$ cat config.mk
export PLATFORM = asap7
export DESIGN_NAME = uart_rx_fifo
export DESIGN_NICKNAME = d
export VERILOG_FILES = /design/src/rtl/uart_rx_fifo.sv
export SDC_FILE = /design/constraint.sdc
export NUM_CORES = 1
export LEC_CHECK = 0
export BUFFER_PORTS_ARGS = -buffer_cell BUFx2_ASAP7_75t_R
export CAP_MARGIN = 20
export CORE_MARGIN = 2
export CORE_UTILIZATION = 56
export CORNER = WC
export CTS_CLUSTER_SIZE = 24
export DETAILED_ROUTE_END_ITERATION = 16
export PLACE_DENSITY = 0.77
export SLEW_MARGIN = 20
export SYNTH_ARGS = -nofsm -noshare
export SYNTH_HDL_FRONTEND = slang
export SYNTH_SLANG_ARGS = --single-unit
$ cat constraint.sdc
# times in ps, capacitances in fF
create_clock -name clk -period 540 [get_ports clk]
set_input_delay 108 -clock clk [delete_from_list [all_inputs] [get_ports clk]]
set_output_delay 108 -clock clk [all_outputs]
set_load 1 [all_outputs]
$ cat src/rtl/uart_rx_fifo.sv
// 8N1 UART receiver feeding a show-ahead byte FIFO drained by rd_en.
// Sticky overrun on a full FIFO; a one-cycle frame_err pulse on a bad stop bit.
module uart_rx_fifo #(
  parameter int BAUD_DIV = 100,
  parameter int DEPTH    = 16,
  parameter int AW       = 4
) (
  input  logic          clk,
  input  logic          rst_n,
  input  logic          rx,
  input  logic          rd_en,
  input  logic          clr_err,
  output logic [7:0]    data_out,
  output logic          rx_done,
  output logic          fifo_empty,
  output logic          fifo_full,
  output logic [AW:0]   count,
  output logic          frame_err,
  output logic          overrun
);

  // state | meaning
  // IDLE  | line idle, waiting for rxs low
  // START | timing to mid start bit, rejects glitches
  // DATA  | sampling 8 data bits LSB first
  // STOP  | sampling stop bit, then write / drop byte

  localparam int CW = (BAUD_DIV > 1) ? $clog2(BAUD_DIV) : 1;
  localparam logic [CW-1:0] HALF_C = CW'(BAUD_DIV / 2 - 1);
  localparam logic [CW-1:0] LAST_C = CW'(BAUD_DIV - 1);

  typedef enum logic [1:0] {IDLE, START, DATA, STOP} state_t;

  state_t        state, state_nx;
  logic [CW-1:0] cnt, cnt_nx;
  logic [2:0]    bit_idx, bit_idx_nx;
  logic [7:0]    shift, shift_nx;
  logic          rx_meta, rxs;
  logic          wr_fire, ferr_fire, ovr_fire, rd_fire;
  logic [7:0]    mem [DEPTH];
  logic [AW-1:0] wr_ptr, rd_ptr;

  always_ff @(posedge clk or negedge rst_n) begin
    if (!rst_n) begin
      rx_meta <= 1'b1;
      rxs     <= 1'b1;
    end else begin
      rx_meta <= rx;
      rxs     <= rx_meta;
    end
  end

  always_ff @(posedge clk or negedge rst_n) begin
    if (!rst_n) begin
      state   <= IDLE;
      cnt     <= '0;
      bit_idx <= '0;
      shift   <= '0;
    end else begin
      state   <= state_nx;
      cnt     <= cnt_nx;
      bit_idx <= bit_idx_nx;
      shift   <= shift_nx;
    end
  end

  always_comb begin
    state_nx   = state;
    cnt_nx     = cnt + CW'(1);
    bit_idx_nx = bit_idx;
    shift_nx   = shift;
    wr_fire    = 1'b0;
    ferr_fire  = 1'b0;
    ovr_fire   = 1'b0;
    case (state)
      IDLE: begin
        cnt_nx = '0;
        if (!rxs) state_nx = START;
      end
      START: begin
        if (cnt == HALF_C) begin
          cnt_nx = '0;
          if (!rxs) begin
            state_nx   = DATA;
            bit_idx_nx = '0;
          end else begin
            state_nx = IDLE;
          end
        end
      end
      DATA: begin
        if (cnt == LAST_C) begin
          cnt_nx     = '0;
          shift_nx   = {rxs, shift[7:1]};
          bit_idx_nx = bit_idx + 3'd1;
          if (bit_idx == 3'd7) state_nx = STOP;
        end
      end
      STOP: begin
        if (cnt == LAST_C) begin
          // back to IDLE on the sample edge so a start half a bit later is caught
          cnt_nx   = '0;
          state_nx = IDLE;
          if (!rxs)                     ferr_fire = 1'b1;
          else if (!fifo_full || rd_en) wr_fire   = 1'b1;
          else                          ovr_fire  = 1'b1;
        end
      end
      default: state_nx = IDLE;
    endcase
  end

  // an empty FIFO ignores the pop, so a write into it always lands
  assign rd_fire = rd_en && !fifo_empty;

  always_ff @(posedge clk or negedge rst_n) begin
    if (!rst_n) begin
      wr_ptr <= '0;
      rd_ptr <= '0;
      count  <= '0;
    end else begin
      if (wr_fire) wr_ptr <= wr_ptr + AW'(1);
      if (rd_fire) rd_ptr <= rd_ptr + AW'(1);
      case ({wr_fire, rd_fire})
        2'b10:   count <= count + (AW+1)'(1);
        2'b01:   count <= count - (AW+1)'(1);
        default: count <= count;
      endcase
    end
  end

  always_ff @(posedge clk) begin
    if (wr_fire) mem[wr_ptr] <= shift;
  end

  always_ff @(posedge clk or negedge rst_n) begin
    if (!rst_n) begin
      rx_done   <= 1'b0;
      frame_err <= 1'b0;
      overrun   <= 1'b0;
    end else begin
      rx_done   <= wr_fire;
      frame_err <= ferr_fire;
      if (ovr_fire)     overrun <= 1'b1;
      else if (clr_err) overrun <= 1'b0;
    end
  end

  assign fifo_empty = (count == '0);
  assign fifo_full  = (count == (AW+1)'(DEPTH));
  // memory is not reset, so mask the head while empty
  assign data_out   = fifo_empty ? 8'h00 : mem[rd_ptr];

endmodule
Word-level counts from Yosys, hierarchy flattened:

Memories as Yosys holds them, arrays and structs flattened.
Cells that the tools add are included.

* register bits: 38
* latch bits: 0
* bits in writable memories: 128
* bits in read-only memories: 0
* output and inout port bits: 18
* memories: 1

Memories
* mem: words 16, width 8, rd ports 1, clocked after Yosys merged registers in 0, wr ports 1, RTL line 40 `logic [7:0] mem [DEPTH];`

* add/sub/neg operators: 6
* multipliers: 0
* div/mod/pow operators: 0
* magnitude comparators: 0
* equal/unequal tests: 15
* shifts and indexed selects: 0
* multiplexer cells: 31
* bitwise logic cells: 0
* reduce and logical (&&, ||, !) cells: 13

Operators by type and width (count)
* $pmux W7 S3: 1
* $mux W1: 15
* $mux W7: 2
* $mux W2: 6
* $ne A2 B2 Y1 const B: 6
* $pmux W5 S2: 1
* $mux W3: 3
* $add A4 B1 Y4 const B: 2
* $mux W8: 1
* $pmux W2 S4: 1
* $add A7 B1 Y7 const B: 1
* $eq A7 B6 Y1 const B: 1
* $eq A7 B7 Y1 const B: 1
* $eq A2 B2 Y1 const B: 3
* $pmux W3 S2: 1
* $reduce_bool A2 Y1: 3
* $add A5 B1 Y5 const B: 1
* $eq A5 B5 Y1 const B: 1
* $logic_not A5 Y1: 1
* $reduce_and A5 Y1: 1
* $sub A5 B1 Y5 const B: 1
* $eq A2 B1 Y1 const B: 2
* $reduce_and A4 Y1: 1
* $add A3 B1 Y3 const B: 1
* other kinds (7): 8

Depth between registers and ports, before layout:

Gate-level depths: netlist of the first run.

* depth after elaboration: 9
* mapped depth: 12

Worst setup path after synthesis of the first run:

Ideal clock, no wire load.

* path type: reg2reg
* start point: register cnt[0]
* end point: register count[3]
* arrival time: 560.2 ps
* slack: -54.6 ps
* stages on the path, launching flop included: 11
* path through: DFFASRHQNx1 > OR2x2 > OR5x1 > OAI21x1 > INVx2 > FAx1 > INVx1 > FAx1 > NOR2x1 > AO22x1 > XNOR2x2

* word-level cells in the longest chain between the ends: 5

Ends and longest elaborated chain
* start: declaration: RTL line 35 `logic [CW-1:0] cnt, cnt_nx;`
* start signal: assignment: RTL line 61 `cnt <= cnt_nx;`
* $eq A7 B7 Y1 (*): RTL line 100 `if (cnt == LAST_C) begin`
* $mux W1 (*): RTL line 100
* $mux W1 (*): RTL line 75 `case (state)`
* $eq A2 B1 Y1 / $eq A2 B2 Y1 (equally long branches): RTL line 124 `case ({wr_fire, rd_fire})`
* $pmux W5 S2 / $reduce_bool A2 Y1 (equally long branches)
* end signal: assignment: RTL line 125 `2'b10: count <= count + (AW+1)'(1);`
* end signal: assignment: RTL line 126 `2'b01: count <= count - (AW+1)'(1);`
* end signal: assignment: RTL line 127 `default: count <= count;`
* end: declaration: RTL line 17 `output logic [AW:0] count,`

Every way passes the cells marked *; elsewhere a longest branch is shown, timed or not.
A chain may end at the register's enable or synchronous reset.

Worst setup path after layout of the first run:

* start point: register rd_ptr[0]
* end point: output data_out[1]

* word-level cells in the longest chain between the ends: 2

Ends and longest elaborated chain
* start: declaration: RTL line 41 `logic [AW-1:0] wr_ptr, rd_ptr;`
* start signal: assignment: RTL line 123 `if (rd_fire) rd_ptr <= rd_ptr + AW'(1);`
* $mem_v2 Z16 W8
* $mux W8: RTL line 152 `assign data_out = fifo_empty ? 8'h00 : mem[rd_ptr];`
* end: declaration: RTL line 13 `output logic [7:0] data_out,`

No other way between the ends.

==> results of run 1 <==
[cells by family (layout without fill, tap and decap cells)]
group,Yosys count,in the layout
and+or+nand+nor,339,339
adders and majority gates,2,2
xor gates and xnor gates,10,10
AOI/OAI and AO/OA,237,237
DFF,166,166
other,1,38
buffers and inverters,158,207
[power breakdown]
part           internal (mW)  total (mW)  switching (mW)  leakage, nW
sequential             0.280       0.288         0.00750          512
clock                  0.156       0.261           0.105          110
combinational          0.172       0.326           0.152         1140
[stage by stage]
step | cells | total power, mW | cell area, sq um | util | setup WS [ps]
after floorplan | 950 | 0.5058 | 123.2 | - | -50.75
after CTS | 1102 | 0.8702 | 134.7 | 0.6435 | -83.47
after global routing | 1105 | 0.8977 | 135.2 | 0.6455 | -102.7
after global placement | 1058 | 0.5653 | 126.6 | 0.6046 | 17.82
after detailed placement | 1058 | 0.5655 | 126.6 | 0.6046 | 10.00
final | 1105 | 0.8753 | 135.2 | 0.6455 | -82.81
[worst max-delay path, delay by kind of cell, from the launching register on]
kind | cells | cell delay, ps
compound gates | 2 | 125
buf+inv | 4 | 126
flops | 1 | 87
simple gates | 2 | 44
[layer usage]
metal	vias to the layer above	share of wire
M1	3187	-
M2	4649	0.38
M3	536	0.50
M4	32	0.11
M5	0	0.012
M6	0	0
M7	-	0
[worst paths after layout]
check / from / to / slack, ps / cells after the start
max: rd_ptr[0] / data_out[1] / -83 / 8
min: clr_err / overrun / 17 / 3
max reg2reg: cnt[1] / count[3] / 2 / 10
min reg2reg: rx_meta / rxs / 67 / 1
max in group asynchronous: rst_n / wr_ptr[3] / 359 / 3
min in group asynchronous: rst_n / rx_done / 22 / 2
[synth_stat cells]
cell type,count
OA211x2,67
INVx1,92
NOR3x1,2
OR4x2,1
BUFx6f,3
NAND2x1,81
AO21x1,5
DFFHQNx1,128
AND2x2,151
NAND2x2,1
OAI21x1,3
OR5x2,1
AO22x1,1
OA33x2,16
OR4x1,8
OR5x1,14
NOR2x1,15
XNOR2x2,10
OA21x2,4
AO32x1,2
OR2x2,11
AOI21x1,139
OR3x1,15
NAND3x1,1
AND4x1,4
TIEHIx1,1
AND4x2,1
DFFASRHQNx1,38
BUFx2,61
FAx1,2
AND3x1,28
INVx2,2
AND5x1,5
[timing repair]
action	in CTS	in global routing
resized for setup	36	6
endpoints found under the hold margin	8	1
setup buffers	1	1
gates cloned	9	1
hold buffers	2	1
endpoints found under the setup margin	8	10
pin swaps	15	9
[flip-flops by register name, indices dropped and copies added (netlist names)]
| signal | flops |
|---|---|
| state | 2 |
| rxs | 1 |
| cnt | 7 |
| overrun | 1 |
| wr_ptr | 4 |
| mem | 128 |
| bit_idx | 3 |
| rx_meta | 1 |
| shift | 8 |
| count | 5 |
| rx_done | 1 |
| frame_err | 1 |
| rd_ptr | 4 |
[cell type report]
type | instances | area, sq um | share of cell area
Multi-Input combinational cell | 588 | 60.94 | 0.4508
Sequential cell | 166 | 51.73 | 0.3827
Timing Repair Buffer | 81 | 8.106 | 0.05997
Clock buffer | 27 | 5.147 | 0.03807
Inverter | 94 | 4.141 | 0.03063
Tap cell | 106 | 3.091 | 0.02286
Tie cell | 38 | 1.662 | 0.01230
Clock inverter | 5 | 0.3645 | 0.002696
==> results.toml, run 1 <==
[global_route]
busiest_layer = "M2"
grt_usage = 0.08981
grt.m4_usage = 0.02336
grt_pass1_wl_mm = 3.987
overflow = 0
use_m3 = 0.1836
grt_start_max_net_pins = 34
grt_pass1_vias = 7463
m2_usage = 0.2131

[cells_and_area]
num-fill-cells = 1090
final_cell_mix = "151 x AND2x2, 139 x AOI21x1, 128 x DFFHQNx1"
area_delta_synth_final_pct = 11.27
final_net_count = 993
insertedDiodeCount = 0
layout_commonest_cell = "AND2x2"
drive_gt1_frac = 0.3834

[critical_path]
cp_data_required_time_ps = 432
cp_slowest_stage_delay_ps = 87
endpoint_kind = "primary output"
path_common_cell = "BUFx12f"
cp_slowest_cell = "DFFASRHQNx1"
cp_cell_sequence = "BUFx6f > BUFx12f > BUFx12f > NAND2x1 > OA211x2 > OA33x2 > AND3x1 > BUFx3"
worst-setup-path-type = "reg -> out"
cp-start-kind = "register"
path_max_fanout = 6
arrival_ps = 515

[logic_synthesis]
ys_types = 33
synth_xor_area_frac = 0.01320
synthCells = 913
yosys-top-cells-area = "DFFHQNx1 31%, AOI21x1 13%, DFFASRHQNx1 12%"
synth_comb_area_leader = "simple AND/OR/NAND/NOR gates"
synth-seq-cells = 166
synth_compound_area_frac = 0.2298
synth.cell_area_sq_um = 121.5
ys_warn_count = 1
yosys.area_share.simple = 0.2532
synth-seq-area-share = 0.4258
syn_area_per_cell_sq_um = 0.1331
synth_top_area_share = 0.3072
synth_top_cell_by_area = "DFFHQNx1"
synth-adder-area-share = 0.003360

[clock_network]
h-tree-depth = 4
root_buffer = "BUFx4"
cts_tree = "done"
cts_made_buffers = 17
insertion_delay_ps = 126
numClockSinks = 166
clock_path_buffers = 2
clkTransAtPathRegs_ps = 24

[routing]
route.detailed.drc = 0
wl_m2_um = 984
route.m4.wl_um = 276
drt_pass1_iterations = 4
detail_route.wl_per_cell_um = 2.322
wirelength_mm = 2.566
ant_nets = 0
route.m3.wl_mm = 1.274
drt-vias-per-instance = 7.605
drt_iter0_drc = 215
vias = 8404

[floorplan]
start_util = 0.5802
die_h_um = 18.73
die_x_um = 18.73
ioPinCount = 23
row_count = 53
coreArea_sq_um = 209.4
dieArea_sq_um = 350.8

[power]
peakVddDrop_mv = 3.048
power.leakage_nw = 1759
pwr_density_cell_nw_per_um2 = 6475

[sta]
finalHoldViolCount = 0
rsz0062_at_grt = "yes"
fmax_mhz = 1606
fin_ws_ps = -82.81
fin_setup_tns_ps = -637.4
period_minus_slack_ps = 622.8
worstMarginPinSlew_ps = 197.4
fin_skew_ps = 9.033
hold-worst-slack_ps = 16.88
setup_viol = 8
post-route-period-util = 1.153
slew_viol_final = 0
relSlewSlack = 0.3830

[placement]
detailed_place_hpwl_mm = 1.725
portBuffers = 22
gp_congestion = 0.5725

[min_path]
hp-class = "in -> reg"

[status]
violations = "setup timing"
status = "complete, but fails checks"

[job]
cap_viol_max_count = 0
No activity file was read; power rests on OpenSTA's default activity.
==> run 2, diff against run 1 <==
--- a/config.mk
+++ b/config.mk
@@ -7,8 +7,10 @@
 export LEC_CHECK = 0
 export BUFFER_PORTS_ARGS = -buffer_cell BUFx2_ASAP7_75t_R
 export CAP_MARGIN = 20
+export CELL_PAD_IN_SITES_DETAIL_PLACEMENT = 0
+export CELL_PAD_IN_SITES_GLOBAL_PLACEMENT = 1
 export CORE_MARGIN = 2
-export CORE_UTILIZATION = 56
+export CORE_UTILIZATION = 46
 export CORNER = WC
 export CTS_CLUSTER_SIZE = 24
 export DETAILED_ROUTE_END_ITERATION = 16
==> results.toml, run 2 (synthesis gave the netlist of run 1 again) <==
[global_route]
overflow = 0
grt_start_max_net_pins = 34
grt_usage = 0.07615
grt_pass1_vias = 7268
grt_pass1_wl_mm = 3.958

[power]
seqPwrFrac = 0.332
clockPowerShare = 0.343
p_sw_mw = 0.2636
pwr_density_cell_nw_per_um2 = 6423
power.leakage_nw = 1741
power_frac_comb = 0.325
p_sw_frac = 0.3046
p_int_mw = 0.6002
peakVddDrop_mv = 3.755

[cells_and_area]
insertedDiodeCount = 0
layout_commonest_cell = "AND2x2"
largest_registers = "mem x128, shift x8, cnt x7"
regMostFlops = "mem"
num-fill-cells = 1331
area_delta_synth_final_pct = 10.92
drive_gt1_frac = 0.3798
final_cell_mix = "151 x AND2x2, 139 x AOI21x1, 128 x DFFHQNx1"
final_net_count = 992
largest_register_ffs = 128
post-route-util = 0.5240

[critical_path]
path_max_fanout = 23
crit_end = "data_out[6]"
cp_cell_sequence = "BUFx6f > BUFx6f > NAND2x1 > OA211x2 > OA33x2 > AND3x1 > BUFx2"
arrival_ps = 523
cp_slowest_stage_delay_ps = 93
cp-start-kind = "register"
cp_data_required_time_ps = 432
startpoint = "rd_ptr[0]"
r2r_end = "count[3]"
endpoint_kind = "primary output"
r2r_slack_ps = -3
r2r_cells = 10
worst-setup-path-type = "reg -> out"
r2r-start = "cnt[1]"
path_common_cell = "BUFx6f"
cp_slowest_cell = "DFFASRHQNx1"

[sta]
worstMarginPinSlew_ps = 209.1
hold-worst-slack_ps = 15.19
fin_ws_ps = -91.31
slew_viol_final = 0
post-route-period-util = 1.169
fmax_mhz = 1584
relSlewSlack = 0.3465
setup_viol = 9
rsz0062_at_grt = "yes"
period_minus_slack_ps = 631.3
fin_skew_ps = 9.451
finalHoldViolCount = 0

[status]
violations = "setup timing"
status = "complete, but fails checks"

[routing]
drt_pass1_iterations = 4
wirelength_mm = 2.589
vias = 8246
detail_route.wl_per_cell_um = 2.320
drt-vias-per-instance = 7.389
ant_nets = 0
route.detailed.drc = 0
drt_iter0_drc = 267

[floorplan]
dieArea_sq_um = 410.1
start_util = 0.4724
row_count = 59
ioPinCount = 23
die_h_um = 20.25
coreArea_sq_um = 257.2
die_x_um = 20.25

[clock_network]
cts_tree = "done"
clock_path_buffers = 2
h-tree-depth = 4
cts_made_buffers = 17
clkTransAtPathRegs_ps = 28
insertion_delay_ps = 127
numClockSinks = 166
root_buffer = "BUFx4"

[placement]
portBuffers = 22
gp_congestion = 0.5516
place_ws_ps = 6.309
detailed_place_hpwl_mm = 1.781

[min_path]
hp-class = "in -> async"

[job]
cap_viol_max_count = 0
[run 2: cell count changes in the layout (fill, tap and decap cells not counted), sizes merged]
| cell | change |
|---|---|
| BUF | -4 |
| INV | +2 |
| CKINVDC | +1 |
[run 2: power groups by stage]
stage,Combinational [mW],Sequential [mW],Clock (mW)
global placement,0.273,0.296,0
detailed placement,0.273,0.297,0
finish,0.281,0.288,0.297
floorplan,0.208,0.297,0
CTS,0.277,0.288,0.299
global route,0.294,0.288,0.307
[run 2: metal layers]
layer  wire length [um]  share of wire  track usage
M2                 1056           0.41       0.1844
M3                 1280           0.49       0.1533
M4                  224          0.087      0.01682
M5                   28          0.011      0.01426
M6                    0              0            0
M7                    0              0            0
[run 2: final cells by class]
class | instances | area, sq um | share of cell area
Clock buffer | 24 | 5.540 | 0.04111
Clock inverter | 8 | 1.035 | 0.007681
Tie cell | 38 | 1.662 | 0.01233
Sequential cell | 166 | 51.73 | 0.3839
Multi-Input combinational cell | 588 | 60.77 | 0.4509
Inverter | 94 | 4.141 | 0.03073
Timing Repair Buffer | 80 | 6.444 | 0.04782
Tap cell | 118 | 3.441 | 0.02553
[run 2: critical path, delay by kind of cell, from the launching register on]
kind	cells	cell delay, ps
compound gates	2	126
buf+inv	3	116
flops	1	93
simple gates	2	51
[run 2: repair_timing]
action,CTS,global route
hold endpoints to repair,1,1
gates resized for setup,4,2
pin swaps,0,0
hold buffers,1,1
setup endpoints to repair,8,9
setup buffers,0,5
[run 2: how the worst min path moves through the flow]
stage,from,to,slack (ps),depth (start not counted)
6_report,rst_n,shift[5],15,1
5_1_grt,clr_err,overrun,11,3
4_1_cts,rx,rx_meta,2,2
3_5_place_dp,rx_meta,rxs,69,1
3_3_place_gp,rx_meta,rxs,69,1
2_1_floorplan,rst_n,rx_meta,65,0
[run 2: stage by stage]
| stage | power (mW) | setup TNS, ps | cell area [sq um] | instances |
|---|---|---|---|---|
| floorplan | 0.5058 | -70.86 | 123.2 | 950 |
| global placement | 0.5695 | 0 | 127.5 | 1077 |
| detailed placement | 0.5698 | 0 | 127.5 | 1077 |
| CTS | 0.8637 | -734.8 | 134.3 | 1110 |
| global route | 0.8889 | -843.4 | 134.8 | 1116 |
| finish | 0.8656 | -700.0 | 134.8 | 1116 |
==> run 3, diff against run 2 <==
--- a/config.mk
+++ b/config.mk
@@ -5,7 +5,7 @@
 export SDC_FILE = /design/constraint.sdc
 export NUM_CORES = 1
 export LEC_CHECK = 0
-export BUFFER_PORTS_ARGS = -buffer_cell BUFx2_ASAP7_75t_R
+export BUFFER_PORTS_ARGS = -buffer_cell BUFx4_ASAP7_75t_R
 export CAP_MARGIN = 20
 export CELL_PAD_IN_SITES_DETAIL_PLACEMENT = 0
 export CELL_PAD_IN_SITES_GLOBAL_PLACEMENT = 1
==> results.toml, run 3 (synthesis gave the netlist of run 1 again) <==
[global_route]
overflow = 0
grt_start_max_net_pins = 39
grt_usage = 0.07720
grt_pass1_wl_mm = 4.015
grt_pass1_vias = 7383

[cells_and_area]
insertedDiodeCount = 0
final_cell_mix = "151 x AND2x2, 139 x AOI21x1, 128 x DFFHQNx1"
drive_gt1_frac = 0.3785
fin_cells = 1114
layout_commonest_cell = "AND2x2"
regMostFlops = "mem"
final_net_count = 990
largest_registers = "mem x128, shift x8, cnt x7"
area_delta_synth_final_pct = 12.34
largest_register_ffs = 128
num-fill-cells = 1358
post-route-util = 0.5306
stdcell_area_sq_um = 136.5

[critical_path]
worst-setup-path-type = "reg -> out"
r2r_end = "count[3]"
path_max_fanout = 13
arrival_ps = 531
r2r_slack_ps = 2
endpoint_kind = "primary output"
cp-start-kind = "register"
r2r_cells = 10
r2r-start = "cnt[1]"
cp_data_required_time_ps = 432

[sta]
fmax_mhz = 1565
fin_skew_ps = 10.15
slew_viol_final = 0
rsz0062_at_grt = "yes"
finalHoldViolCount = 0
worstMarginPinSlew_ps = 204.2
post-route-period-util = 1.183
fin_setup_tns_ps = -758.4
period_minus_slack_ps = 639.0
fin_ws_ps = -98.97
relSlewSlack = 0.3620
setup_viol = 8

[routing]
route.detailed.drc = 0
ant_nets = 0
vias = 8275
route.m4.wl_um = 225
wl_m2_mm = 1.084
wirelength_mm = 2.612
detail_route.wl_per_cell_um = 2.345
drt_pass1_iterations = 4
route.m3.wl_mm = 1.268
drt_iter0_drc = 222
drt-vias-per-instance = 7.428

[power]
p_total_mw = 0.8817
power.leakage_nw = 1773
pwr_density_cell_nw_per_um2 = 6460
peakVddDrop_mv = 3.003

[floorplan]
start_util = 0.4724
coreArea_sq_um = 257.2
ioPinCount = 23
die_x_um = 20.25
dieArea_sq_um = 410.1
die_h_um = 20.25
row_count = 59

[clock_network]
h-tree-depth = 4
insertion_delay_ps = 128
root_buffer = "BUFx4"
numClockSinks = 166
clock_path_buffers = 2
cts_made_buffers = 17
cts_tree = "done"
clkTransAtPathRegs_ps = 27

[placement]
dp.cells = 1078
placed_cell_area_sq_um = 128.6
portBuffers = 22
detailed_place_hpwl_mm = 1.783
gp_congestion = 0.5475

[status]
status = "complete, but fails checks"
violations = "setup timing"

[job]
cap_viol_max_count = 0

[min_path]
hp-class = "in -> async"
## run 3: changes by cell type in the layout (fill, tap and decap cells not counted)
cell	before	now
BUFx4	2	23
INVx5	1	2
BUFx2	66	37
INVx6	3	2
BUFx24	4	3
INVx4	1	0
CKINVDCx6p67	1	0
BUFx12f	0	3
CKINVDCx5p33	0	5
INVx3	2	1
BUFx6f	4	5
BUFx5	0	1
## run 3: per-stage QoR
| stage | setup slack [ps] | hold slack [ps] |
|---|---|---|
| after floorplan | -50.75 | 65.16 |
| after global placement | 18.72 | 69.60 |
| after detailed placement | 11.40 | 69.58 |
| after CTS | -99.60 | 6.833 |
| after global routing | -114.7 | 2.009 |
| final | -98.97 | 1.929 |
## run 3: worst max-delay path: stages, from the launching register on
cell	delay, ps
DFFASRHQNx1	95
BUFx10	50
BUFx6f	41
NAND2x1	15
OA211x2	58
OA33x2	66
AND3x1	32
BUFx4	40
## run 3: area by class of cell
class                   count  area, sq um  area share
tie cells                  38        1.662     0.01218
repair buffers             78        7.625     0.05587
clock inverters            10        2.114     0.01549
clock buffers              22        5.001     0.03664
multi-input cells         588        60.77      0.4453
inverters                  94        4.141     0.03034
flip-flops and latches    166        51.73      0.3790
well taps                 118        3.441     0.02521
## run 3: worst max-delay path by stage
stage / slack, ps / cells after the start / end / startpoint
after CTS: -100 / 7 / data_out[5] / rd_ptr[0]
final: -99 / 7 / data_out[5] / rd_ptr[0]
after global placement: 19 / 10 / count[3] / cnt[1]
after detailed placement: 11 / 10 / count[3] / cnt[1]
after global routing: -115 / 7 / data_out[4] / rd_ptr[0]
after floorplan: -51 / 10 / count[3] / cnt[0]
## run 3: repair_timing
item / in CTS / in global routing
endpoints found under the setup margin: 8 / 9
cloned: 1 / 0
gates resized for setup: 5 / 3
hold endpoints to repair: 1 / 0
hold buffers: 1 / 0
setup buffers: 2 / 0
## run 3: power breakdown
part	switching, mW	internal (mW)	total, mW
combinational	0.142	0.163	0.306
sequential	0.00768	0.280	0.288
clock	0.123	0.164	0.288
## run 3: per-layer routing
layer,global-route usage,vias up,part of all wire
M3,0.1545,376,0.49
M7,0,-,0
M4,0.01871,32,0.086
M2,0.1859,4687,0.42
M6,0,0,0
M5,0.01494,0,0.013
M1,-,3180,-
